The PDK used here is IHP SG13G2 with a modified .lib file: the timing, capacitance and power values were changed, while the .lef, .gds and wire RC files are unchanged. All results below are for the modified .lib, and differ from what the original PDK gives.

File: src/rtl/stepper_pkg.sv
// -----------------------------------------------------------------------------
// stepper_pkg
//   Shared definitions for the stepper-motor sequencer:
//     - state_t      : sequencer FSM states
//     - PHASE_TABLE  : 8-entry coil pattern table, indexed by the 3-bit phase
//     - next_index() : phase index advance for one half- or full-step
// -----------------------------------------------------------------------------
package stepper_pkg;

    typedef enum logic {
        IDLE = 1'b0,
        RUN  = 1'b1
    } state_t;

    // Coil patterns for phase index 0..7 (entry [0] is the rightmost nibble).
    // Even indices energise one coil (wave drive), odd indices energise two.
    localparam logic [7:0][3:0] PHASE_TABLE = {
        4'b1001,   // 7
        4'b0001,   // 6
        4'b0101,   // 5
        4'b0100,   // 4
        4'b0110,   // 3
        4'b0010,   // 2
        4'b1010,   // 1
        4'b1000    // 0
    };

    // Advance the phase index by one step. Half-step moves one entry, full-step
    // moves two so index parity (wave vs. two-coil drive) is preserved. The
    // 3-bit result wraps modulo 8 naturally.
    function automatic logic [2:0] next_index(input logic [2:0] idx,
                                              input logic       dir,
                                              input logic       half);
        logic [2:0] stride;
        stride = half ? 3'd1 : 3'd2;
        return dir ? (idx + stride) : (idx - stride);
    endfunction

endpackage

File: src/rtl/stepper_seq_ctrl_step_timer.sv
// -----------------------------------------------------------------------------
// step_timer
//   Down-counter that paces steps. A period of 0 is treated as 1.
//   After a load, tick is high during the P-th cycle following the load edge,
//   so the consumer sees its step edge exactly P cycles after the load. The
//   counter then reloads itself and repeats every P cycles.
//
// Ports:
//   clk     in   system clock
//   rst_n   in   asynchronous active-low reset
//   load    in   restart the period (sampled on the rising edge)
//   period  in   PER_W  cycles per tick; used on load and on every reload
//   tick    out  high for one cycle out of every P
// -----------------------------------------------------------------------------
module step_timer #(
    parameter int PER_W = 20
) (
    input  logic             clk,
    input  logic             rst_n,
    input  logic             load,
    input  logic [PER_W-1:0] period,
    output logic             tick
);

    logic [PER_W-1:0] count;
    logic [PER_W-1:0] reload;

    // NOTE: every combinational output is assigned on every path through the
    // block; a path that leaves one unassigned infers a latch.
    always_comb begin
        reload = (period == '0) ? '0 : (period - PER_W'(1));
    end

    // NOTE: sequential state is updated with non-blocking assignments so every
    // register samples pre-edge values regardless of statement order.
    always_ff @(posedge clk or negedge rst_n) begin
        if (!rst_n) begin
            count <= '0;
        end else if (load || (count == '0)) begin
            count <= reload;
        end else begin
            count <= count - PER_W'(1);
        end
    end

    assign tick = (count == '0);

endmodule

File: src/rtl/stepper_seq_ctrl.sv
// -----------------------------------------------------------------------------
// stepper_seq_ctrl
//   Executes commanded stepper moves for one wheel: step count, direction,
//   half/full-step mode and step period. Tracks the coil phase index and a
//   signed cumulative half-step position, and drives the coil pattern.
//
// Parameters:
//   CNT_W    width of the step count
//   PER_W    width of the step period (clock cycles)
//   POS_W    width of the signed position counter
//   HOLD_EN  1: hold the last pattern while idle; 0: de-energise when idle
//
// Ports:
//   clk, rst_n   clock, asynchronous active-low reset
//   cmd_valid    in   command offered
//   cmd_ready    out  high only while idle
//   cmd_steps    in   steps to take (0 = accepted, done pulse, no motion)
//   cmd_dir      in   1 forward (index +, position +), 0 reverse
//   cmd_half     in   1 half-step (index +-1), 0 full-step (index +-2)
//   cmd_period   in   clock cycles per step (0 treated as 1)
//   abort        in   end the current move after this edge
//   pulseout     out  4-bit coil pattern
//   busy         out  high while running a move
//   done         out  one-cycle pulse when a move (or zero-step command) ends
//   aborted      out  last move ended by abort; cleared on next accept
//   position     out  signed cumulative half-step position
// -----------------------------------------------------------------------------
module stepper_seq_ctrl
    import stepper_pkg::*;
#(
    parameter int CNT_W   = 16,
    parameter int PER_W   = 20,
    parameter int POS_W   = 24,
    parameter bit HOLD_EN = 1'b1
) (
    input  logic                    clk,
    input  logic                    rst_n,
    input  logic                    cmd_valid,
    output logic                    cmd_ready,
    input  logic [CNT_W-1:0]        cmd_steps,
    input  logic                    cmd_dir,
    input  logic                    cmd_half,
    input  logic [PER_W-1:0]        cmd_period,
    input  logic                    abort,
    output logic [3:0]              pulseout,
    output logic                    busy,
    output logic                    done,
    output logic                    aborted,
    output logic signed [POS_W-1:0] position
);

    state_t                  state;
    logic [CNT_W-1:0]        remaining;
    logic [2:0]              index;
    logic                    dir_q;
    logic                    half_q;
    logic [PER_W-1:0]        period_q;

    logic                    accept;
    logic                    timer_load;
    logic [PER_W-1:0]        timer_period;
    logic                    tick;
    logic                    step;
    logic                    last_step;
    logic                    move_end;
    logic [2:0]              index_next;
    logic signed [POS_W-1:0] stride;

    always_comb begin
        accept     = cmd_valid && cmd_ready;
        timer_load = accept && (cmd_steps != '0);
        // The period register is not written until the accept edge, so the
        // timer must take the command's period directly when it is loaded.
        timer_period = accept ? cmd_period : period_q;
        step       = (state == RUN) && tick;
        last_step  = step && (remaining == CNT_W'(1));
        // An abort coinciding with a step still lets that step happen; the
        // step branch below runs before the end-of-move branch.
        move_end   = (state == RUN) && (last_step || abort);
        index_next = next_index(index, dir_q, half_q);
        stride     = half_q ? POS_W'(1) : POS_W'(2);
    end

    step_timer #(
        .PER_W (PER_W)
    ) u_step_timer (
        .clk    (clk),
        .rst_n  (rst_n),
        .load   (timer_load),
        .period (timer_period),
        .tick   (tick)
    );

    always_ff @(posedge clk or negedge rst_n) begin
        if (!rst_n) begin
            state     <= IDLE;
            remaining <= '0;
            index     <= 3'd0;
            dir_q     <= 1'b0;
            half_q    <= 1'b0;
            period_q  <= '0;
            position  <= '0;
            pulseout  <= 4'b0000;
            busy      <= 1'b0;
            done      <= 1'b0;
            aborted   <= 1'b0;
            cmd_ready <= 1'b1;
        end else begin
            done <= 1'b0;

            case (state)
                IDLE: begin
                    if (accept) begin
                        aborted <= 1'b0;
                        if (cmd_steps == '0) begin
                            // Zero-step command: acknowledge without motion.
                            done <= 1'b1;
                        end else begin
                            state     <= RUN;
                            busy      <= 1'b1;
                            cmd_ready <= 1'b0;
                            remaining <= cmd_steps;
                            dir_q     <= cmd_dir;
                            half_q    <= cmd_half;
                            period_q  <= cmd_period;
                            // Energise the current detent before the first step.
                            pulseout  <= PHASE_TABLE[index];
                        end
                    end
                end

                RUN: begin
                    if (step) begin
                        index     <= index_next;
                        position  <= dir_q ? (position + stride) : (position - stride);
                        remaining <= remaining - CNT_W'(1);
                        pulseout  <= PHASE_TABLE[index_next];
                    end
                    if (move_end) begin
                        state     <= IDLE;
                        busy      <= 1'b0;
                        cmd_ready <= 1'b1;
                        done      <= 1'b1;
                        aborted   <= abort;
                        // Without holding torque, coils drop on the edge that
                        // enters idle, overriding any final step pattern.
                        if (!HOLD_EN) begin
                            pulseout <= 4'b0000;
                        end
                    end
                end

                default: begin
                    state <= IDLE;
                end
            endcase
        end
    end

endmodule

File: config.mk
export PLATFORM = ihp-sg13g2
export DESIGN_NAME = stepper_seq_ctrl
export DESIGN_NICKNAME = d
export VERILOG_FILES = /design/src/rtl/stepper_pkg.sv /design/src/rtl/stepper_seq_ctrl_step_timer.sv /design/src/rtl/stepper_seq_ctrl.sv
export SDC_FILE = /design/constraint.sdc
export NUM_CORES = 1
export LEC_CHECK = 0
export ABC_AREA = 1
export BUFFER_PORTS_ARGS = -buffer_cell sg13g2_buf_2
export CORE_MARGIN = 24
export CORE_UTILIZATION = 40
export CTS_CLUSTER_SIZE = 6
export DETAILED_ROUTE_END_ITERATION = 10
export GPL_ROUTABILITY_DRIVEN = 0
export LIB_FILES = /design/modified/sg13g2_stdcell_typ_1p20V_25C.lib
export PLACE_DENSITY_LB_ADDON = 0.1
export SYNTH_ARGS = -nofsm -noshare
export SYNTH_HDL_FRONTEND = slang
export SYNTH_SLANG_ARGS = --single-unit
File: constraint.sdc
create_clock -name clk -period 4.7 [get_ports clk]
set_clock_uncertainty 0.2 [all_clocks]
set_input_delay 0.47 -clock clk [delete_from_list [all_inputs] [get_ports clk]]
set_output_delay 0.47 -clock clk [all_outputs]
set_load 0.05 [all_outputs]
File: ihp-sg13g2_excerpts/config.mk
# Some lines of ihp-sg13g2/config.mk
# The design's config.mk overrides what is set with ?=.
export DONT_USE_CELLS += \
sg13g2_lgcp_1 \
sg13g2_sighold \
sg13g2_slgcp_1 \
sg13g2_dfrbp_2
export CORE_MARGIN ?= 17.5
export PLACE_DENSITY ?= 0.65
export MIN_ROUTING_LAYER    ?= Metal2
export MAX_ROUTING_LAYER    ?= Metal5
File: ihp-sg13g2_excerpts/tech.lef
# Some lines of ihp-sg13g2/lef/sg13g2_tech.lef
LAYER Metal1
  TYPE ROUTING ;
  DIRECTION HORIZONTAL ;
  PITCH 0.42 ;
  WIDTH 0.16 ;
END Metal1
LAYER Metal2
  TYPE ROUTING ;
  DIRECTION VERTICAL ;
  PITCH 0.48 ;
  WIDTH 0.20 ;
END Metal2
LAYER Metal3
  TYPE ROUTING ;
  DIRECTION HORIZONTAL ;
  PITCH 0.42 ;
  WIDTH 0.20 ;
END Metal3
LAYER Metal4
  TYPE ROUTING ;
  DIRECTION VERTICAL ;
  PITCH 0.48 ;
  WIDTH 0.20 ;
END Metal4
LAYER Metal5
  TYPE ROUTING ;
  DIRECTION HORIZONTAL ;
  PITCH 0.42 ;
  WIDTH 0.20 ;
END Metal5
# Some lines of ihp-sg13g2/lef/sg13g2_stdcell.lef
SITE CoreSite
  CLASS CORE ;
  SIZE 0.48 BY 3.78 ;
END CoreSite
File: ihp-sg13g2_excerpts/setRC.tcl
# Some lines of ihp-sg13g2/setRC.tcl
# kohm/um and pF/um, for estimates until the routed wires are extracted.
set_layer_rc -layer Metal2 -resistance 2.53519E-03 -capacitance 1.69121E-04
set_layer_rc -layer Metal3 -resistance 1.54329E-03 -capacitance 1.82832E-04
set_layer_rc -layer Metal4 -resistance 6.31424E-04 -capacitance 1.66454E-04
set_layer_rc -layer Metal5 -resistance 6.84051E-04 -capacitance 8.57431E-05
set_wire_rc -signal -resistance 2.07259E-03 -capacitance 1.73072E-04
set_wire_rc -clock -resistance 2.48603E-03 -capacitance 1.44812E-04
File: ihp-sg13g2_excerpts/modified/cells.lib
/* modified .lib: these are not the original PDK's values */
/* Excerpt of the modified library that the flow read. It holds, for a selection of cell families,
   the type with the most total area after synthesis of run 1. Some cells of the worst setup path
   after layout of run 1 are included. Some of that path's arcs have their delay table, with only
   the index points near the path's slews and loads. Where several tables fit an arc's edges, the
   slowest sets its delay; tables that set no delay on this path are left out. The other tables are
   samples, cut to their first index points. Everything else is left out. */
/* /design/modified/sg13g2_stdcell_typ_1p20V_25C.lib (modified) */
library (sg13g2_stdcell_typ_1p20V_25C) {
  delay_model : table_lookup;
  capacitive_load_unit (1,pf);
  leakage_power_unit : "1pW";
  time_unit : "1ns";
  voltage_unit : "1V";
  nom_voltage : 1.2;
  power_lut_template (POWER_7x7ds1) {
    variable_1 : input_transition_time;
    variable_2 : total_output_net_capacitance;
  }
  lu_table_template (TIMING_DELAY_7x7ds1) {
    variable_1 : input_net_transition;
    variable_2 : total_output_net_capacitance;
  }
  power_lut_template (passive_POWER_7x1ds1) {
    variable_1 : input_transition_time;
  }
  cell (sg13g2_a21oi_1) {
    area : 9.072;
    cell_leakage_power : 90.4368;
    pin (Y) {
      direction : "output";
      function : "!((A1*A2)+B1)";
      internal_power () {
        related_pin : "B1";
        rise_power (POWER_7x7ds1) {
          index_1 ("0.0186, 0.0966");
          index_2 ("0.001, 0.0234, 0.039");
          values ( \
            "0.00194021, 0.00232732, 0.00229161", \
            "0.00188878, 0.00211201, 0.00215356" \
          );
        }
      }
    }
    pin (A1) {
      direction : "input";
      capacitance : 0.00406879;
    }
    pin (A2) {
      direction : "input";
      capacitance : 0.00411681;
    }
    pin (B1) {
      direction : "input";
      capacitance : 0.00388569;
    }
  }
  cell (sg13g2_a21oi_2) {
    area : 14.5152;
    pin (Y) {
      direction : "output";
      function : "!((A1*A2)+B1)";
      timing () {
        related_pin : "B1";
        timing_sense : negative_unate;
        timing_type : combinational;
        when : "(A1 * !A2)";
        cell_rise (TIMING_DELAY_7x7ds1) {
          index_1 ("0.0186, 0.0966, 0.174");
          index_2 ("0.001, 0.0468");
          values ( \
            "0.052661, 0.232129", \
            "0.0865311, 0.278289", \
            "0.106331, 0.322699" \
          );
        }
      }
    }
    pin (A1) {
      direction : "input";
      capacitance : 0.0078476;
    }
    pin (A2) {
      direction : "input";
      capacitance : 0.00820838;
    }
    pin (B1) {
      direction : "input";
      capacitance : 0.00761415;
    }
  }
  cell (sg13g2_and2_1) {
    area : 9.072;
    cell_leakage_power : 220.176;
    pin (X) {
      direction : "output";
      function : "(A*B)";
    }
    pin (A) {
      direction : "input";
      capacitance : 0.00279682;
    }
    pin (B) {
      direction : "input";
      capacitance : 0.00278973;
    }
  }
  cell (sg13g2_and2_2) {
    area : 10.8864;
    pin (X) {
      direction : "output";
      function : "(A*B)";
      timing () {
        related_pin : "B";
        timing_sense : positive_unate;
        timing_type : combinational;
        cell_rise (TIMING_DELAY_7x7ds1) {
          index_1 ("0.0186, 0.0966");
          index_2 ("0.001, 0.0468");
          values ( \
            "0.129573, 0.246327", \
            "0.179979, 0.297792" \
          );
        }
      }
    }
    pin (A) {
      direction : "input";
      capacitance : 0.0027925;
    }
    pin (B) {
      direction : "input";
      capacitance : 0.00280854;
    }
  }
  cell (sg13g2_buf_1) {
    area : 7.2576;
    cell_leakage_power : 170.991;
    pin (X) {
      direction : "output";
      function : "A";
      timing () {
        related_pin : "A";
        timing_sense : positive_unate;
        timing_type : combinational;
        cell_fall (TIMING_DELAY_7x7ds1) {
          index_1 ("0.0186, 0.0966, 0.174, 0.3294");
          index_2 ("0.001, 0.0234, 0.039");
          values ( \
            "0.0948569, 0.194204, 0.256993", \
            "0.153866, 0.255845, 0.318753", \
            "0.189758, 0.294235, 0.35734", \
            "0.238905, 0.35026, 0.413194" \
          );
        }
      }
    }
    pin (A) {
      direction : "input";
      capacitance : 0.00294241;
    }
  }
  cell (sg13g2_buf_8) {
    area : 23.5872;
    pin (X) {
      direction : "output";
      function : "A";
      timing () {
        related_pin : "A";
        timing_sense : positive_unate;
        timing_type : combinational;
        cell_rise (TIMING_DELAY_7x7ds1) {
          index_1 ("0.174, 0.3294");
          index_2 ("0.001, 0.1872");
          values ( \
            "0.212897, 0.349661", \
            "0.276919, 0.421717" \
          );
        }
      }
    }
    pin (A) {
      direction : "input";
      capacitance : 0.0111355;
    }
  }
  cell (sg13g2_dfrbpq_1) {
    area : 48.9888;
    cell_leakage_power : 413.518;
    pin (Q) {
      direction : "output";
      function : "IQ";
      timing () {
        related_pin : "CLK";
        timing_sense : non_unate;
        timing_type : rising_edge;
        cell_fall (TIMING_DELAY_7x7ds1) {
          index_1 ("0.0186, 0.0966");
          index_2 ("0.001, 0.0234");
          values ( \
            "0.242227, 0.328315", \
            "0.301274, 0.387559" \
          );
        }
      }
    }
    pin (CLK) {
      direction : "input";
      capacitance : 0.00362828;
      internal_power () {
        rise_power (passive_POWER_7x1ds1) {
          index_1 ("0.0186, 0.0966");
          values ( \
            "0.00740136, 0.00714254" \
          );
        }
      }
    }
    pin (D) {
      direction : "input";
      capacitance : 0.0018597;
    }
    pin (RESET_B) {
      direction : "input";
      capacitance : 0.00666352;
    }
    ff (IQ,IQN) {
      clear : "RESET_B'";
      clocked_on : "CLK";
      next_state : "D";
    }
  }
  cell (sg13g2_inv_1) {
    area : 5.4432;
    cell_leakage_power : 76.2339;
    pin (Y) {
      direction : "output";
      function : "!(A)";
      timing () {
        related_pin : "A";
        timing_sense : negative_unate;
        timing_type : combinational;
        cell_rise (TIMING_DELAY_7x7ds1) {
          index_1 ("0.0186, 0.0966");
          index_2 ("0.001, 0.0234, 0.039");
          values ( \
            "0.0265285, 0.109517, 0.165297", \
            "0.0513851, 0.164319, 0.222321" \
          );
        }
      }
    }
    pin (A) {
      direction : "input";
      capacitance : 0.00278143;
    }
  }
  cell (sg13g2_mux2_1) {
    area : 18.144;
    cell_leakage_power : 248.802;
    pin (X) {
      direction : "output";
      function : "(!S*A0)+(S*A1)";
      timing () {
        related_pin : "A0";
        timing_sense : positive_unate;
        timing_type : combinational;
        cell_rise (TIMING_DELAY_7x7ds1) {
          index_1 ("0.0186, 0.0966, 0.174");
          index_2 ("0.001, 0.0234");
          values ( \
            "0.100314, 0.189982", \
            "0.145406, 0.235497", \
            "0.176091, 0.267316" \
          );
        }
      }
    }
    pin (A0) {
      direction : "input";
      capacitance : 0.00278055;
    }
    pin (A1) {
      direction : "input";
      capacitance : 0.00288461;
    }
    pin (S) {
      direction : "input";
      capacitance : 0.00505031;
    }
  }
  cell (sg13g2_nand2_1) {
    area : 7.2576;
    cell_leakage_power : 99.9321;
    pin (Y) {
      direction : "output";
      function : "!(A*B)";
    }
    pin (A) {
      direction : "input";
      capacitance : 0.00259734;
    }
    pin (B) {
      direction : "input";
      capacitance : 0.00268031;
    }
  }
  cell (sg13g2_nand3_1) {
    area : 9.072;
    pin (Y) {
      direction : "output";
      function : "!(A*B*C)";
      timing () {
        related_pin : "A";
        timing_sense : negative_unate;
        timing_type : combinational;
        cell_fall (TIMING_DELAY_7x7ds1) {
          index_1 ("0.0966, 0.174, 0.3294");
          index_2 ("0.001, 0.0234, 0.039");
          values ( \
            "0.101354, 0.316938, 0.453584", \
            "0.125024, 0.3684, 0.50775", \
            "0.157893, 0.454362, 0.607541" \
          );
        }
      }
    }
    pin (A) {
      direction : "input";
      capacitance : 0.00259179;
    }
    pin (B) {
      direction : "input";
      capacitance : 0.00270854;
    }
    pin (C) {
      direction : "input";
      capacitance : 0.00268125;
    }
  }
  cell (sg13g2_nor2_1) {
    area : 7.2576;
    cell_leakage_power : 77.9481;
    pin (Y) {
      direction : "output";
      function : "!(A+B)";
    }
    pin (A) {
      direction : "input";
      capacitance : 0.0031319;
    }
    pin (B) {
      direction : "input";
      capacitance : 0.00300663;
    }
  }
  cell (sg13g2_nor2_2) {
    area : 10.8864;
    pin (Y) {
      direction : "output";
      function : "!(A+B)";
      timing () {
        related_pin : "A";
        timing_sense : negative_unate;
        timing_type : combinational;
        cell_rise (TIMING_DELAY_7x7ds1) {
          index_1 ("0.0186, 0.0966, 0.174");
          index_2 ("0.039, 0.0648");
          values ( \
            "0.192481, 0.287326", \
            "0.232475, 0.327857", \
            "0.26616, 0.363441" \
          );
        }
      }
    }
    pin (A) {
      direction : "input";
      capacitance : 0.00597742;
    }
    pin (B) {
      direction : "input";
      capacitance : 0.00577245;
    }
  }
  cell (sg13g2_o21ai_1) {
    area : 9.072;
    cell_leakage_power : 105.111;
    pin (Y) {
      direction : "output";
      function : "!((A1+A2)*B1)";
      timing () {
        related_pin : "A1";
        timing_sense : negative_unate;
        timing_type : combinational;
        cell_rise (TIMING_DELAY_7x7ds1) {
          index_1 ("0.0186, 0.0966, 0.174");
          index_2 ("0.001, 0.0234");
          values ( \
            "0.082215, 0.275061", \
            "0.117278, 0.314919", \
            "0.140077, 0.349031" \
          );
        }
      }
      internal_power () {
        related_pin : "B1";
        rise_power (POWER_7x7ds1) {
          index_1 ("0.0186, 0.0966");
          index_2 ("0.001, 0.0234, 0.039");
          values ( \
            "0.00110473, 0.00143974, 0.00143476", \
            "0.00100468, 0.00128577, 0.00131119" \
          );
        }
      }
    }
    pin (A1) {
      direction : "input";
      capacitance : 0.003911;
    }
    pin (A2) {
      direction : "input";
      capacitance : 0.0038751;
    }
    pin (B1) {
      direction : "input";
      capacitance : 0.00372317;
    }
  }
  cell (sg13g2_or2_1) {
    area : 9.072;
    cell_leakage_power : 175.789;
    pin (X) {
      direction : "output";
      function : "(A+B)";
      timing () {
        related_pin : "A";
        timing_sense : positive_unate;
        timing_type : combinational;
        cell_rise (TIMING_DELAY_7x7ds1) {
          index_1 ("0.0186, 0.0966");
          index_2 ("0.001, 0.0234, 0.039");
          values ( \
            "0.0603124, 0.130905, 0.177378", \
            "0.100078, 0.17123, 0.21776" \
          );
        }
      }
    }
    pin (A) {
      direction : "input";
      capacitance : 0.00311063;
    }
    pin (B) {
      direction : "input";
      capacitance : 0.00289437;
    }
  }
  cell (sg13g2_xnor2_1) {
    area : 14.5152;
    cell_leakage_power : 311.627;
    pin (Y) {
      direction : "output";
      function : "!(A^B)";
      timing () {
        related_pin : "A";
        timing_sense : non_unate;
        timing_type : combinational;
        cell_rise (TIMING_DELAY_7x7ds1) {
          index_1 ("0.0186, 0.0966, 0.174");
          index_2 ("0.001, 0.0234, 0.039");
          values ( \
            "0.0549401, 0.188279, 0.27911", \
            "0.0827572, 0.220769, 0.311968", \
            "0.100038, 0.248831, 0.340817" \
          );
        }
      }
    }
    pin (A) {
      direction : "input";
      capacitance : 0.00590288;
    }
    pin (B) {
      direction : "input";
      capacitance : 0.00534273;
    }
  }
}
Results with the modified .lib:
The excerpt's cells in the synthesized netlist of run 1
{"cell": "dfrbpq_1", "count": 94, "total_area_um2": 4604.9}
{"cell": "o21ai_1", "count": 89, "total_area_um2": 807.4}
{"cell": "a21oi_1", "count": 88, "total_area_um2": 798.3}
{"cell": "nor2_1", "count": 103, "total_area_um2": 747.5}
{"cell": "xnor2_1", "count": 47, "total_area_um2": 682.2}
{"cell": "nand2_1", "count": 82, "total_area_um2": 595.1}
{"cell": "inv_1", "count": 91, "total_area_um2": 495.3}
{"cell": "nand3_1", "count": 30, "total_area_um2": 272.2}
{"cell": "buf_1", "count": 17, "total_area_um2": 123.4}
{"cell": "buf_8", "count": 4, "total_area_um2": 94.3}
{"cell": "nor2_2", "count": 8, "total_area_um2": 87.1}
{"cell": "and2_1", "count": 5, "total_area_um2": 45.4}
{"cell": "a21oi_2", "count": 3, "total_area_um2": 43.5}
{"cell": "mux2_1", "count": 1, "total_area_um2": 18.1}
{"cell": "or2_1", "count": 2, "total_area_um2": 18.1}
{"cell": "and2_2", "count": 1, "total_area_um2": 10.9}
{"cell": "other types (21)", "count": 133, "total_area_um2": 1494.9}
{"cell": "total", "count": 798, "total_area_um2": 10938.9}

Slew, load and delay along the final worst setup path of run 1
Loads are pin plus wire capacitance. Wire resistance can move a delay away from a plain table lookup.
{"block": "layout_launch", "path_type": "reg2reg", "launch_clk_at_ns": 0.6688}
{"cell": "dfrbpq_1", "arc": "CLK -> Q", "edge_in_out": "rise -> fall", "input_wire_delay_ns": 0.0000, "input_transition_ns": 0.0702, "fanout": 3, "load_cap_pF": 0.0146, "arc_delay_ns": 0.3334, "out_arrival_ns": 1.0022}
{"cell": "nor2_2", "arc": "A -> Y", "edge_in_out": "fall -> rise", "input_wire_delay_ns": 0.0001, "input_transition_ns": 0.0828, "fanout": 8, "load_cap_pF": 0.0510, "arc_delay_ns": 0.2690, "out_arrival_ns": 1.2713}
{"cell": "buf_8", "arc": "A -> X", "edge_in_out": "rise -> rise", "input_wire_delay_ns": 0.0017, "input_transition_ns": 0.2823, "fanout": 8, "load_cap_pF": 0.0493, "arc_delay_ns": 0.2943, "out_arrival_ns": 1.5673}
{"cell": "nor2_1", "arc": "B -> Y", "edge_in_out": "rise -> fall", "input_wire_delay_ns": 0.0007, "input_transition_ns": 0.0847, "fanout": 1, "load_cap_pF": 0.0079, "arc_delay_ns": 0.0793, "out_arrival_ns": 1.6473}
{"cell": "a21oi_2", "arc": "B1 -> Y", "edge_in_out": "fall -> rise", "input_wire_delay_ns": 0.0000, "input_transition_ns": 0.0553, "fanout": 2, "load_cap_pF": 0.0108, "arc_delay_ns": 0.1084, "out_arrival_ns": 1.7557}
{"cell": "and2_2", "arc": "B -> X", "edge_in_out": "rise -> rise", "input_wire_delay_ns": 0.0000, "input_transition_ns": 0.0960, "fanout": 2, "load_cap_pF": 0.0123, "arc_delay_ns": 0.2086, "out_arrival_ns": 1.9644}
{"cell": "nand2_2", "arc": "A -> Y", "edge_in_out": "rise -> fall", "input_wire_delay_ns": 0.0001, "input_transition_ns": 0.0694, "fanout": 2, "load_cap_pF": 0.0134, "arc_delay_ns": 0.1054, "out_arrival_ns": 2.0699}
{"cell": "nor2_2", "arc": "B -> Y", "edge_in_out": "fall -> rise", "input_wire_delay_ns": 0.0001, "input_transition_ns": 0.0848, "fanout": 2, "load_cap_pF": 0.0129, "arc_delay_ns": 0.1154, "out_arrival_ns": 2.1854}
{"cell": "nand2b_2", "arc": "B -> Y", "edge_in_out": "rise -> fall", "input_wire_delay_ns": 0.0001, "input_transition_ns": 0.0988, "fanout": 2, "load_cap_pF": 0.0131, "arc_delay_ns": 0.1186, "out_arrival_ns": 2.3042}
{"cell": "nor2b_2", "arc": "A -> Y", "edge_in_out": "fall -> rise", "input_wire_delay_ns": 0.0001, "input_transition_ns": 0.0904, "fanout": 2, "load_cap_pF": 0.0135, "arc_delay_ns": 0.1148, "out_arrival_ns": 2.4191}
{"cell": "nand2_2", "arc": "A -> Y", "edge_in_out": "rise -> fall", "input_wire_delay_ns": 0.0001, "input_transition_ns": 0.1028, "fanout": 3, "load_cap_pF": 0.0184, "arc_delay_ns": 0.1406, "out_arrival_ns": 2.5598}
{"cell": "nor3_2", "arc": "C -> Y", "edge_in_out": "fall -> rise", "input_wire_delay_ns": 0.0002, "input_transition_ns": 0.1118, "fanout": 2, "load_cap_pF": 0.0080, "arc_delay_ns": 0.1338, "out_arrival_ns": 2.6939}
{"cell": "nand3_1", "arc": "A -> Y", "edge_in_out": "rise -> fall", "input_wire_delay_ns": 0.0001, "input_transition_ns": 0.1230, "fanout": 2, "load_cap_pF": 0.0097, "arc_delay_ns": 0.1970, "out_arrival_ns": 2.8910}
{"cell": "nor3_2", "arc": "C -> Y", "edge_in_out": "fall -> rise", "input_wire_delay_ns": 0.0001, "input_transition_ns": 0.1813, "fanout": 4, "load_cap_pF": 0.0178, "arc_delay_ns": 0.2150, "out_arrival_ns": 3.1061}
{"cell": "nand3_1", "arc": "C -> Y", "edge_in_out": "rise -> fall", "input_wire_delay_ns": 0.0002, "input_transition_ns": 0.2017, "fanout": 2, "load_cap_pF": 0.0109, "arc_delay_ns": 0.2511, "out_arrival_ns": 3.3574}
{"cell": "nor3_2", "arc": "C -> Y", "edge_in_out": "fall -> rise", "input_wire_delay_ns": 0.0001, "input_transition_ns": 0.1906, "fanout": 4, "load_cap_pF": 0.0168, "arc_delay_ns": 0.2114, "out_arrival_ns": 3.5689}
{"cell": "nand3_1", "arc": "C -> Y", "edge_in_out": "rise -> fall", "input_wire_delay_ns": 0.0001, "input_transition_ns": 0.1965, "fanout": 2, "load_cap_pF": 0.0090, "arc_delay_ns": 0.2307, "out_arrival_ns": 3.7997}
{"cell": "buf_1", "arc": "A -> X", "edge_in_out": "fall -> fall", "input_wire_delay_ns": 0.0001, "input_transition_ns": 0.1749, "fanout": 3, "load_cap_pF": 0.0110, "arc_delay_ns": 0.2367, "out_arrival_ns": 4.0364}
{"cell": "buf_1", "arc": "A -> X", "edge_in_out": "fall -> fall", "input_wire_delay_ns": 0.0001, "input_transition_ns": 0.0838, "fanout": 8, "load_cap_pF": 0.0343, "arc_delay_ns": 0.2894, "out_arrival_ns": 4.3259}
{"cell": "nand3_1", "arc": "A -> Y", "edge_in_out": "fall -> rise", "input_wire_delay_ns": 0.0003, "input_transition_ns": 0.2013, "fanout": 1, "load_cap_pF": 0.0082, "arc_delay_ns": 0.1456, "out_arrival_ns": 4.4718}
{"cell": "nand2_2", "arc": "A -> Y", "edge_in_out": "rise -> fall", "input_wire_delay_ns": 0.0001, "input_transition_ns": 0.1136, "fanout": 1, "load_cap_pF": 0.0032, "arc_delay_ns": 0.0836, "out_arrival_ns": 4.5555}
{"block": "layout_path_end", "t_arrival_ns": 4.5555, "required_time_ns": 4.9900, "slack_ns": 0.4345}

Results with the modified .lib:
==> results.sh, run 1 <==
export IMPL_well_tap_count=0
export IMPL_clk_pin_slew_worst_paths_ps=70
export IMPL_setup_ws_ps=434.5
export IMPL_die_h_um=213.4
export IMPL_ys_flop_type="dfrbpq_1"
export IMPL_synth_warnings=1
export IMPL_grt_use_total_pct=6.562
export IMPL_drc=0
export IMPL_cts_tree="done"
export IMPL_yosysTopAreaCell="dfrbpq_1"
export IMPL_yosysTopAreaCellShare_pct=42.10
export IMPL_insertion_delay_ps=670
export IMPL_wirelength_um=21650
export IMPL_slew_viol_final=0
export IMPL_hpwl_um=17170
export IMPL_coreArea_um2=26840
export IMPL_root_buffer="buf_8"
export IMPL_arrival_ps=4560
export IMPL_tightest_slew_ps=506.9
export IMPL_status="finished with violations"
export IMPL_grt_overflow_total=0
export IMPL_cts_sinks=94
export IMPL_critPathCaptureType="register"
export IMPL_cp_max_fo=8
export IMPL_drt_iter0_markers=153
export IMPL_ctsHtreeMaxLevel=4
export IMPL_synthesis_instances=798
export IMPL_ant_nets=0
export IMPL_ys_ff_latch=94
export IMPL_dieWidth_um=213.4
export IMPL_vias=5519
export IMPL_cap_violations=0
export IMPL_totalPowerFinal_w=0.002860
export IMPL_final_nets=1002
export IMPL_p_leak_nw=1417
export IMPL_fillCellCount=1648
export IMPL_grt_pass1_vias=5732
export IMPL_yosys_top_cells_area="dfrbpq_1 (42%), o21ai_1 (7.4%), a21oi_1 (7.3%), nor2_1 (6.8%), xnor2_1 (6.2%)"
export IMPL_drv_fanout=1
export IMPL_initial_core_util_pct=40.76
export IMPL_via_per_inst=5.749
export IMPL_drive_gt1_share_pct=14.06
export IMPL_area_growth_pct=19.64
export IMPL_antenna_cells=0
export IMPL_io_buffer_count=73
export IMPL_synth_commonest_cells="nor2_1 (103), dfrbpq_1 (94), inv_1 (91)"
export IMPL_syn_num_nets=840
export IMPL_max_freq_mhz=234.4
export IMPL_avgRoutedWirePerCell_um=22.55
export IMPL_vdd_drop_max_mv=6.630
export IMPL_startpoint_type="register"
export IMPL_crit_type="register to register"
export IMPL_setup_viol=0
export IMPL_syn_avg_cell_area_um2=13.71
export IMPL_hp_class="primary input to async pin"
export IMPL_dieArea_um2=45530
export IMPL_period_needed_ps=4266
export IMPL_preCtsSetupSlack_ps=-159.4
export IMPL_antenna_found_initial=0
export IMPL_numCtsBuffers=17
export IMPL_ys_seq_area_share_pct=42.10
export IMPL_post_route_period_util_pct=90.76
export IMPL_hold_viol=0
export IMPL_violations="fanout limit"
export IMPL_grt_pass1_wl_um=34980
export IMPL_drt_first_pass_iters=4
export IMPL_power_density_nw_per_um2=218.5
export IMPL_rsz0062_at_grt="true"
export IMPL_ios=74
export IMPL_worstPathRequired_ps=4990
export IMPL_synth_area_um2=10940
export IMPL_clk_path_buf_depth=2
export IMPL_grt_max_degree=17
export IMPL_synth_cell_type_count=37
export IMPL_synth_most_common_cell="nor2_1"
export IMPL_fin_util_pct=48.76
export IMPL_rows=43
export IMPL_relSlewSlack_pct=79.79
==> repair_timing <==
| action | 4_1_cts | 5_1_grt |
|---|---|---|
| setup endpoints to repair | 0 | 43 |
| endpoints found under the hold margin | 39 | 0 |
| gates resized for setup | 0 | 4 |
| setup buffers | 0 | 2 |
| hold buffers | 38 | 0 |
==> power breakdown <==
| part | switching (W) | internal, W |
|---|---|---|
| registers | 0.000121 | 0.000978 |
| logic | 0.000740 | 0.000355 |
| clock network | 0.000297 | 0.000366 |
| total | 0.00116 | 0.00170 |
==> metrics by stage <==
| stage | cell area, µm² | hold WS [ps] | TNS [ps] | instances |
|---|---|---|---|---|
| finish | 13090 | 65.14 | 0 | 960 |
| global placement | 11660 | 252.0 | 0 | 900 |
| floorplan | 10940 | 231.7 | 0 | 798 |
| CTS | 13060 | 40.88 | 0 | 958 |
| detailed placement | 11670 | 255.7 | -1252 | 901 |
| global route | 13090 | 68.25 | -176.0 | 960 |
==> area by class of cell <==
cell class / instances / area, µm² / share of cell area (%)
multi-input cells: 575 / 5400 / 41.26
flip-flops and latches: 94 / 4605 / 35.19
clock buffers: 19 / 767.5 / 5.864
inverters: 94 / 520.7 / 3.979
repair buffers: 178 / 1794 / 13.71
==> final timing paths <==
path / from / to / slack [ps] / cells past startpoint
max in group asynchronous: rst_n / position[11] / 2830 / 4
min reg2reg: period_q[15] / period_q[15] / 280 / 2
min: rst_n / period_q[13] / 70 / 1
max: cmd_ready / u_step_timer.count[6] / 430 / 20
min in group clk: cmd_steps[15] / remaining[15] / 70 / 4
max reg2reg: cmd_ready / u_step_timer.count[6] / 430 / 20
==> state kept, by name (all words and copies together), names as in the netlist <==
signal / count
index: 3
position: 24
pulseout: 4
u_step_timer.count: 20
cmd_ready: 1
done: 1
period_q: 20
dir_q: 1
half_q: 1
aborted: 1
busy: 1
remaining: 16
state: 1
==> logic make-up after synthesis <==
kind of cell,share of synthesized area (%)
AO/OA/AOI/OAI,16.70
XOR/XNOR,7.696
buffers and inverters,8.542
flip-flops,42.10
multiplexers,0.1659
AND/OR/NAND/NOR,24.80
==> routing by layer <==
| layer | wire [µm] | GRT usage [%] | part of all wire [%] | vias to the layer above |
|---|---|---|---|---|
| Metal5 | 0 | 0 | 0 | - |
| Metal1 | - | - | - | 2987 |
| Metal4 | 230 | 0.05866 | 1.1 | 0 |
| Metal3 | 9848 | 10.83 | 45 | 63 |
| Metal2 | 11570 | 15.91 | 53 | 2469 |
==> worst max-delay path, cell delays in order, from the launching register on <==
cell and delay, ps:
dfrbpq_1 330, nor2_2 270, buf_8 290, nor2_1 80
a21oi_2 110, and2_2 210, nand2_2 110, nor2_2 120
nand2b_2 120, nor2b_2 110, nand2_2 140, nor3_2 130
nand3_1 200, nor3_2 220, nand3_1 250, nor3_2 210
nand3_1 230, buf_1 240, buf_1 290, nand3_1 150
nand2_2 80
==> cell usage in the layout (no fill, tap or decap), types with 14 or more instances in the layout <==
cell type      netlist  final
a21oi_1             88     88
buf_1               17     61
buf_16               1     16
buf_2                7     80
dfrbpq_1            94     94
dlygate4sd3_1        0     38
inv_1               91     91
nand2_1             82     82
nand2_2             14     14
nand2b_1            17     17
nand3_1             30     30
nor2_1             103    103
nor2b_1             28     28
o21ai_1             89     89
xnor2_1             47     47
Power figures use the tool's default switching activity.
==> run 2: changes to the inputs <==
==> constraint.sdc (replaced) <==
create_clock -name clk -period 3.7 [get_ports clk]
set_clock_uncertainty 0.2 [all_clocks]
set_input_delay 0.37 -clock clk [delete_from_list [all_inputs] [get_ports clk]]
set_output_delay 0.37 -clock clk [all_outputs]
set_load 0.05 [all_outputs]
Results with the modified .lib:
==> run 2 against run 1 <==
The flow finishes with violations (fanout limit, setup timing). Sequential cell count stayed put. Fmax rose by 13%. Global-route usage rose by 0.13 points. First-iteration DRC count grew 43%. Clock power grew 26%. Setup slack lost 500 ps. Wire length increased by 1.6%. Sequential share of layout area shrank 2.6 points. Total power increased by 31%. Largest power group is now combinational logic.
==> results.sh, run 2 (synthesis results as in run 1) <==
export IMPL_largest_reg_flops=24
export IMPL_tightest_slew_ps=550.5
export IMPL_startpoint_type="register"
export IMPL_worstPathRequired_ps=3980
export IMPL_grt_max_degree=17
export IMPL_ios=74
export IMPL_vias=5744
export IMPL_top_regs="position (24), period_q (20), u_step_timer.count (20)"
export IMPL_totalPowerFinal_w=0.003757
export IMPL_ctsHtreeMaxLevel=4
export IMPL_grt_overflow_total=0
export IMPL_rr_worst_depth=20
export IMPL_cpMostUsedCell="nand3_1"
export IMPL_die_h_um=213.4
export IMPL_drt_iter0_markers=219
export IMPL_dieArea_um2=45530
export IMPL_arrival_ps=4050
export IMPL_antenna_found_initial=0
export IMPL_power_density_nw_per_um2=265.0
export IMPL_wirelength_um=21990
export IMPL_p_leak_nw=1360
export IMPL_clk_path_buf_depth=2
export IMPL_hold_slack_ps=68.00
export IMPL_crit_type="register to register"
export IMPL_crit_slowest_cell="dfrbpq_2"
export IMPL_post_route_period_util_pct=101.7
export IMPL_dieWidth_um=213.4
export IMPL_setup_viol=17
export IMPL_io_buffer_count=73
export IMPL_grt_use_total_pct=6.691
export IMPL_fin_util_pct=52.82
export IMPL_well_tap_count=0
export IMPL_grt_pass1_wl_um=35850
export IMPL_slew_viol_final=0
export IMPL_wl_metal4_um=375
export IMPL_cts_sinks=94
export IMPL_vdd_drop_max_mv=3.634
export IMPL_hpwl_um=17210
export IMPL_critPathCaptureType="register"
export IMPL_path_cells="nor2_2, buf_16, nor2_2, a21oi_2, and2_2, nand2_2, nor2_2, nand2b_2, nor2b_2, nand2_2, nor3_2, nand3_1, nor3_2, nand3_1, nor3_2, nand3_1, buf_2, buf_8, nand3_1, nand2_1"
export IMPL_drive_gt1_share_pct=18.68
export IMPL_violations="fanout limit, setup timing"
export IMPL_root_buffer="buf_8"
export IMPL_max_freq_mhz=265.7
export IMPL_rows=43
export IMPL_area_growth_pct=29.59
export IMPL_cap_violations=0
export IMPL_numCtsBuffers=17
export IMPL_rsz0062_at_grt="true"
export IMPL_layout_commonest_cell="buf_1"
export IMPL_route_metal3_wl_um=9877
export IMPL_avgRoutedWirePerCell_um=21.39
export IMPL_clk_pin_slew_worst_paths_ps=70
export IMPL_drt_first_pass_iters=5
export IMPL_drc=0
export IMPL_max_stage_delay_ps=320
export IMPL_setup_ws_ps=-63.80
export IMPL_mostFrequentLayoutCells="buf_1 (102), nor2_1 (92), inv_1 (89), o21ai_1 (89), dfrbpq_1 (88)"
export IMPL_drv_fanout=1
export IMPL_hp_class="primary input to async pin"
export IMPL_top_register="position"
export IMPL_cp_max_fo=8
export IMPL_status="finished with violations"
export IMPL_via_per_inst=5.588
export IMPL_coreArea_um2=26840
export IMPL_initial_core_util_pct=40.76
export IMPL_rrSetupSlack_ps=-60
export IMPL_antenna_cells=0
export IMPL_relSlewSlack_pct=78.05
export IMPL_ant_nets=0
export IMPL_insertion_delay_ps=670
export IMPL_period_needed_ps=3764
export IMPL_wl_metal2_um=11730
export IMPL_hold_viol=0
export IMPL_final_nets=1070
export IMPL_grt_pass1_vias=6003
export IMPL_cts_tree="done"
## run 2: cell type report
| type | count | area, µm² |
|---|---|---|
| clock buffers | 19 | 767.5 |
| fillers | 1541 | 12660 |
| inverters | 94 | 524.4 |
| multi-input cells | 575 | 5490 |
| flip-flops and latches | 94 | 4616 |
| repair buffers | 246 | 2778 |
## run 2: where the power goes
group | switching [W] | internal [W]
clock | 0.000374 | 0.000465
sequential | 0.000155 | 0.00125
combinational | 0.000990 | 0.000524
## run 2: repair_timing
action / CTS / global route
setup buffers: 23 / 12
hold buffers: 39 / 0
endpoints found under the setup margin: 35 / 68
resized for setup: 8 / 62
pin swaps: 1 / 6
endpoints found under the hold margin: 42 / 0
## run 2: through the flow
stage | std cells | area, µm² | setup TNS, ps | worst slack, ps
after global placement | 938 | 12130 | -1759 | -141.4
final | 1028 | 14180 | -498.9 | -63.80
after floorplan | 798 | 10940 | -1861 | -173.5
after CTS | 1020 | 13750 | -3.512 | -3.512
after global routing | 1028 | 14180 | -7473 | -345.2
after detailed placement | 939 | 12130 | -5211 | -402.5
## run 2: path summary, 6_finish.rpt
kind / endpoint / from
max: u_step_timer.count[2] / cmd_ready
min: remaining[4] / rst_n
max reg2reg: u_step_timer.count[2] / cmd_ready
min reg2reg: period_q[15] / period_q[15]
max in group asynchronous: position[23] / rst_n
min in group clk: period_q[15] / period_q[15]
## run 2: worst max-delay path, delay by kind of cell, from the launching register on
family / cells / cell delay, ps
AND/OR/NAND/NOR: 16 / 2260
buffers and inverters: 3 / 720
flip-flops: 1 / 320
AO/OA/AOI/OAI: 1 / 90
## run 2: metal layers
layer / up-vias / GRT usage [%] / share of wire (%)
Metal5: - / 0 / 0
Metal4: 0 / 0 / 1.7
Metal3: 74 / 11.00 / 45
Metal2: 2552 / 16.33 / 53
Metal1: 3118 / - / -
==> run 3: changes to the inputs <==
--- a/config.mk
+++ b/config.mk
@@ -14,6 +14,7 @@
 export GPL_ROUTABILITY_DRIVEN = 0
 export LIB_FILES = /design/modified/sg13g2_stdcell_typ_1p20V_25C.lib
 export PLACE_DENSITY_LB_ADDON = 0.1
+export REMOVE_ABC_BUFFERS = 1
 export SYNTH_ARGS = -nofsm -noshare
 export SYNTH_HDL_FRONTEND = slang
 export SYNTH_SLANG_ARGS = --single-unit
Results with the modified .lib:
==> run 3 against run 2 <==
The flow still finishes with violations (fanout limit, setup timing). Core utilization decreased by 0.14 points. Sequential power about the same. Fmax increased by 0.54%. Sequential share of layout area increased by 0.058 points. Critical path type unchanged.
==> results.sh, run 3 (synthesis results as in run 1) <==
export IMPL_ios=74
export IMPL_coreArea_um2=26840
export IMPL_grt_overflow_total=0
export IMPL_well_tap_count=0
export IMPL_wl_metal2_um=11720
export IMPL_post_route_period_util_pct=101.2
export IMPL_dieArea_um2=45530
export IMPL_setup_viol=8
export IMPL_top_register="position"
export IMPL_critPathCaptureType="register"
export IMPL_hpwl_um=17220
export IMPL_fin_setup_tns_ps=-283.5
export IMPL_status="finished with violations"
export IMPL_final_nets=1076
export IMPL_worstPathRequired_ps=4000
export IMPL_largest_reg_flops=24
export IMPL_startpoint_type="register"
export IMPL_dieWidth_um=213.4
export IMPL_drc=0
export IMPL_stdcell_count=1034
export IMPL_cts_sinks=94
export IMPL_mostFrequentLayoutCells="buf_1 (99), buf_2 (97), dfrbpq_1 (90)"
export IMPL_vias=5695
export IMPL_drt_iter0_markers=155
export IMPL_grt_use_total_pct=6.538
export IMPL_hold_viol=0
export IMPL_route_metal3_wl_um=10020
export IMPL_wl_metal4_um=331
export IMPL_wirelength_um=22070
export IMPL_p_leak_nw=1343
export IMPL_avgRoutedWirePerCell_um=21.34
export IMPL_drv_fanout=1
export IMPL_top_regs="position (24), period_q (20), u_step_timer.count (20)"
export IMPL_grt_pass1_wl_um=34950
export IMPL_clk_path_buf_depth=2
export IMPL_grt_pass1_vias=5889
export IMPL_cap_violations=0
export IMPL_setup_ws_ps=-43.62
export IMPL_rsz0062_at_grt="true"
export IMPL_slew_viol_final=0
export IMPL_antenna_found_initial=0
export IMPL_clk_pin_slew_worst_paths_ps=70
export IMPL_drive_gt1_share_pct=20.31
export IMPL_grt_max_degree=17
export IMPL_dpl_cell_count=957
export IMPL_period_needed_ps=3744
export IMPL_crit_type="register to register"
export IMPL_initial_core_util_pct=40.76
export IMPL_max_freq_mhz=267.1
export IMPL_cp_max_fo=8
export IMPL_hp_class="primary input to async pin"
export IMPL_io_buffer_count=73
export IMPL_via_per_inst=5.508
export IMPL_arrival_ps=4040
export IMPL_root_buffer="buf_8"
export IMPL_final_area_um2=14140
export IMPL_hold_slack_ps=23.76
export IMPL_die_h_um=213.4
export IMPL_relSlewSlack_pct=77.70
export IMPL_ant_nets=0
export IMPL_ctsHtreeMaxLevel=4
export IMPL_dpl_cell_area_um2=12240
export IMPL_area_growth_pct=29.26
export IMPL_numCtsBuffers=17
export IMPL_antenna_cells=0
export IMPL_insertion_delay_ps=670
export IMPL_vdd_drop_max_mv=7.790
export IMPL_drt_first_pass_iters=4
export IMPL_rows=43
export IMPL_cts_tree="done"
export IMPL_fin_util_pct=52.68
export IMPL_tightest_slew_ps=559.1
export IMPL_layout_commonest_cell="buf_1"
export IMPL_violations="fanout limit, setup timing"
export IMPL_power_density_nw_per_um2=269.7
run 3: cell types whose count changed in the layout (fill, tap and decap cells not counted), sizes merged:
| cell | delta |
|---|---|
| buf | +6 |
run 3: where the power goes:
part	switching, W	internal [W]	total [W]
clock network	0.000375	0.000466	0.000842
registers	0.000155	0.00125	0.00140
logic	0.00101	0.000563	0.00157
total	0.00154	0.00227	0.00381
run 3: worst max-delay path, stage by stage, from the launching register on:
cell	delay [ps]
dfrbpq_2	330
nor2_2	150
buf_8	230
o21ai_1	120
nor2_2	110
and2_2	200
nand2_2	100
nor2_2	100
nand2b_2	110
nor2b_2	100
nand2_2	100
nor3_2	110
nand3_1	200
nor3_2	150
nand3_1	210
nor3_2	150
nand3_1	330
buf_2	360
nand3_1	130
nand2_2	80
run 3: path summary, 6_finish.rpt:
check | start | end | slack, ps | cells past startpoint
max | cmd_ready | u_step_timer.count[9] | -40 | 19
min | rst_n | period_q[9] | 20 | 1
max reg2reg | cmd_ready | u_step_timer.count[9] | -40 | 19
min reg2reg | u_step_timer.count[19] | u_step_timer.count[19] | 280 | 2
max in group asynchronous | rst_n | pulseout[1] | 2000 | 3
min in group clk | u_step_timer.count[19] | u_step_timer.count[19] | 280 | 2
run 3: what timing repair did:
item,CTS,global route
endpoints found under the setup margin,74,69
gates resized for setup,7,62
hold endpoints to repair,40,0
pin swaps,2,16
hold buffers,39,0
setup buffers,4,15
run 3: metal layers:
| layer | vias to the layer above | GRT usage, % | part of all wire, % |
|---|---|---|---|
| Metal5 | - | 0 | 0 |
| Metal4 | 0 | 0.02933 | 1.5 |
| Metal3 | 61 | 10.91 | 45 |
| Metal2 | 2491 | 15.73 | 53 |
| Metal1 | 3143 | - | - |
run 3: per-stage QoR:
stage          power (W)  worst slack [ps]
4_1_cts         0.003748            -47.01
3_5_place_dp    0.002862            -603.9
6_report        0.003813            -43.62
5_1_grt         0.004098            -357.4
2_1_floorplan   0.002421             -1546
3_3_place_gp    0.002824            -155.5
run 3: cell type report:
cell class              instances  area [µm²]
clock buffers                  19       767.5
fillers                      1579       12700
inverters                      94       524.4
multi-input cells             575        5541
flip-flops and latches         94        4612
repair buffers                252        2694
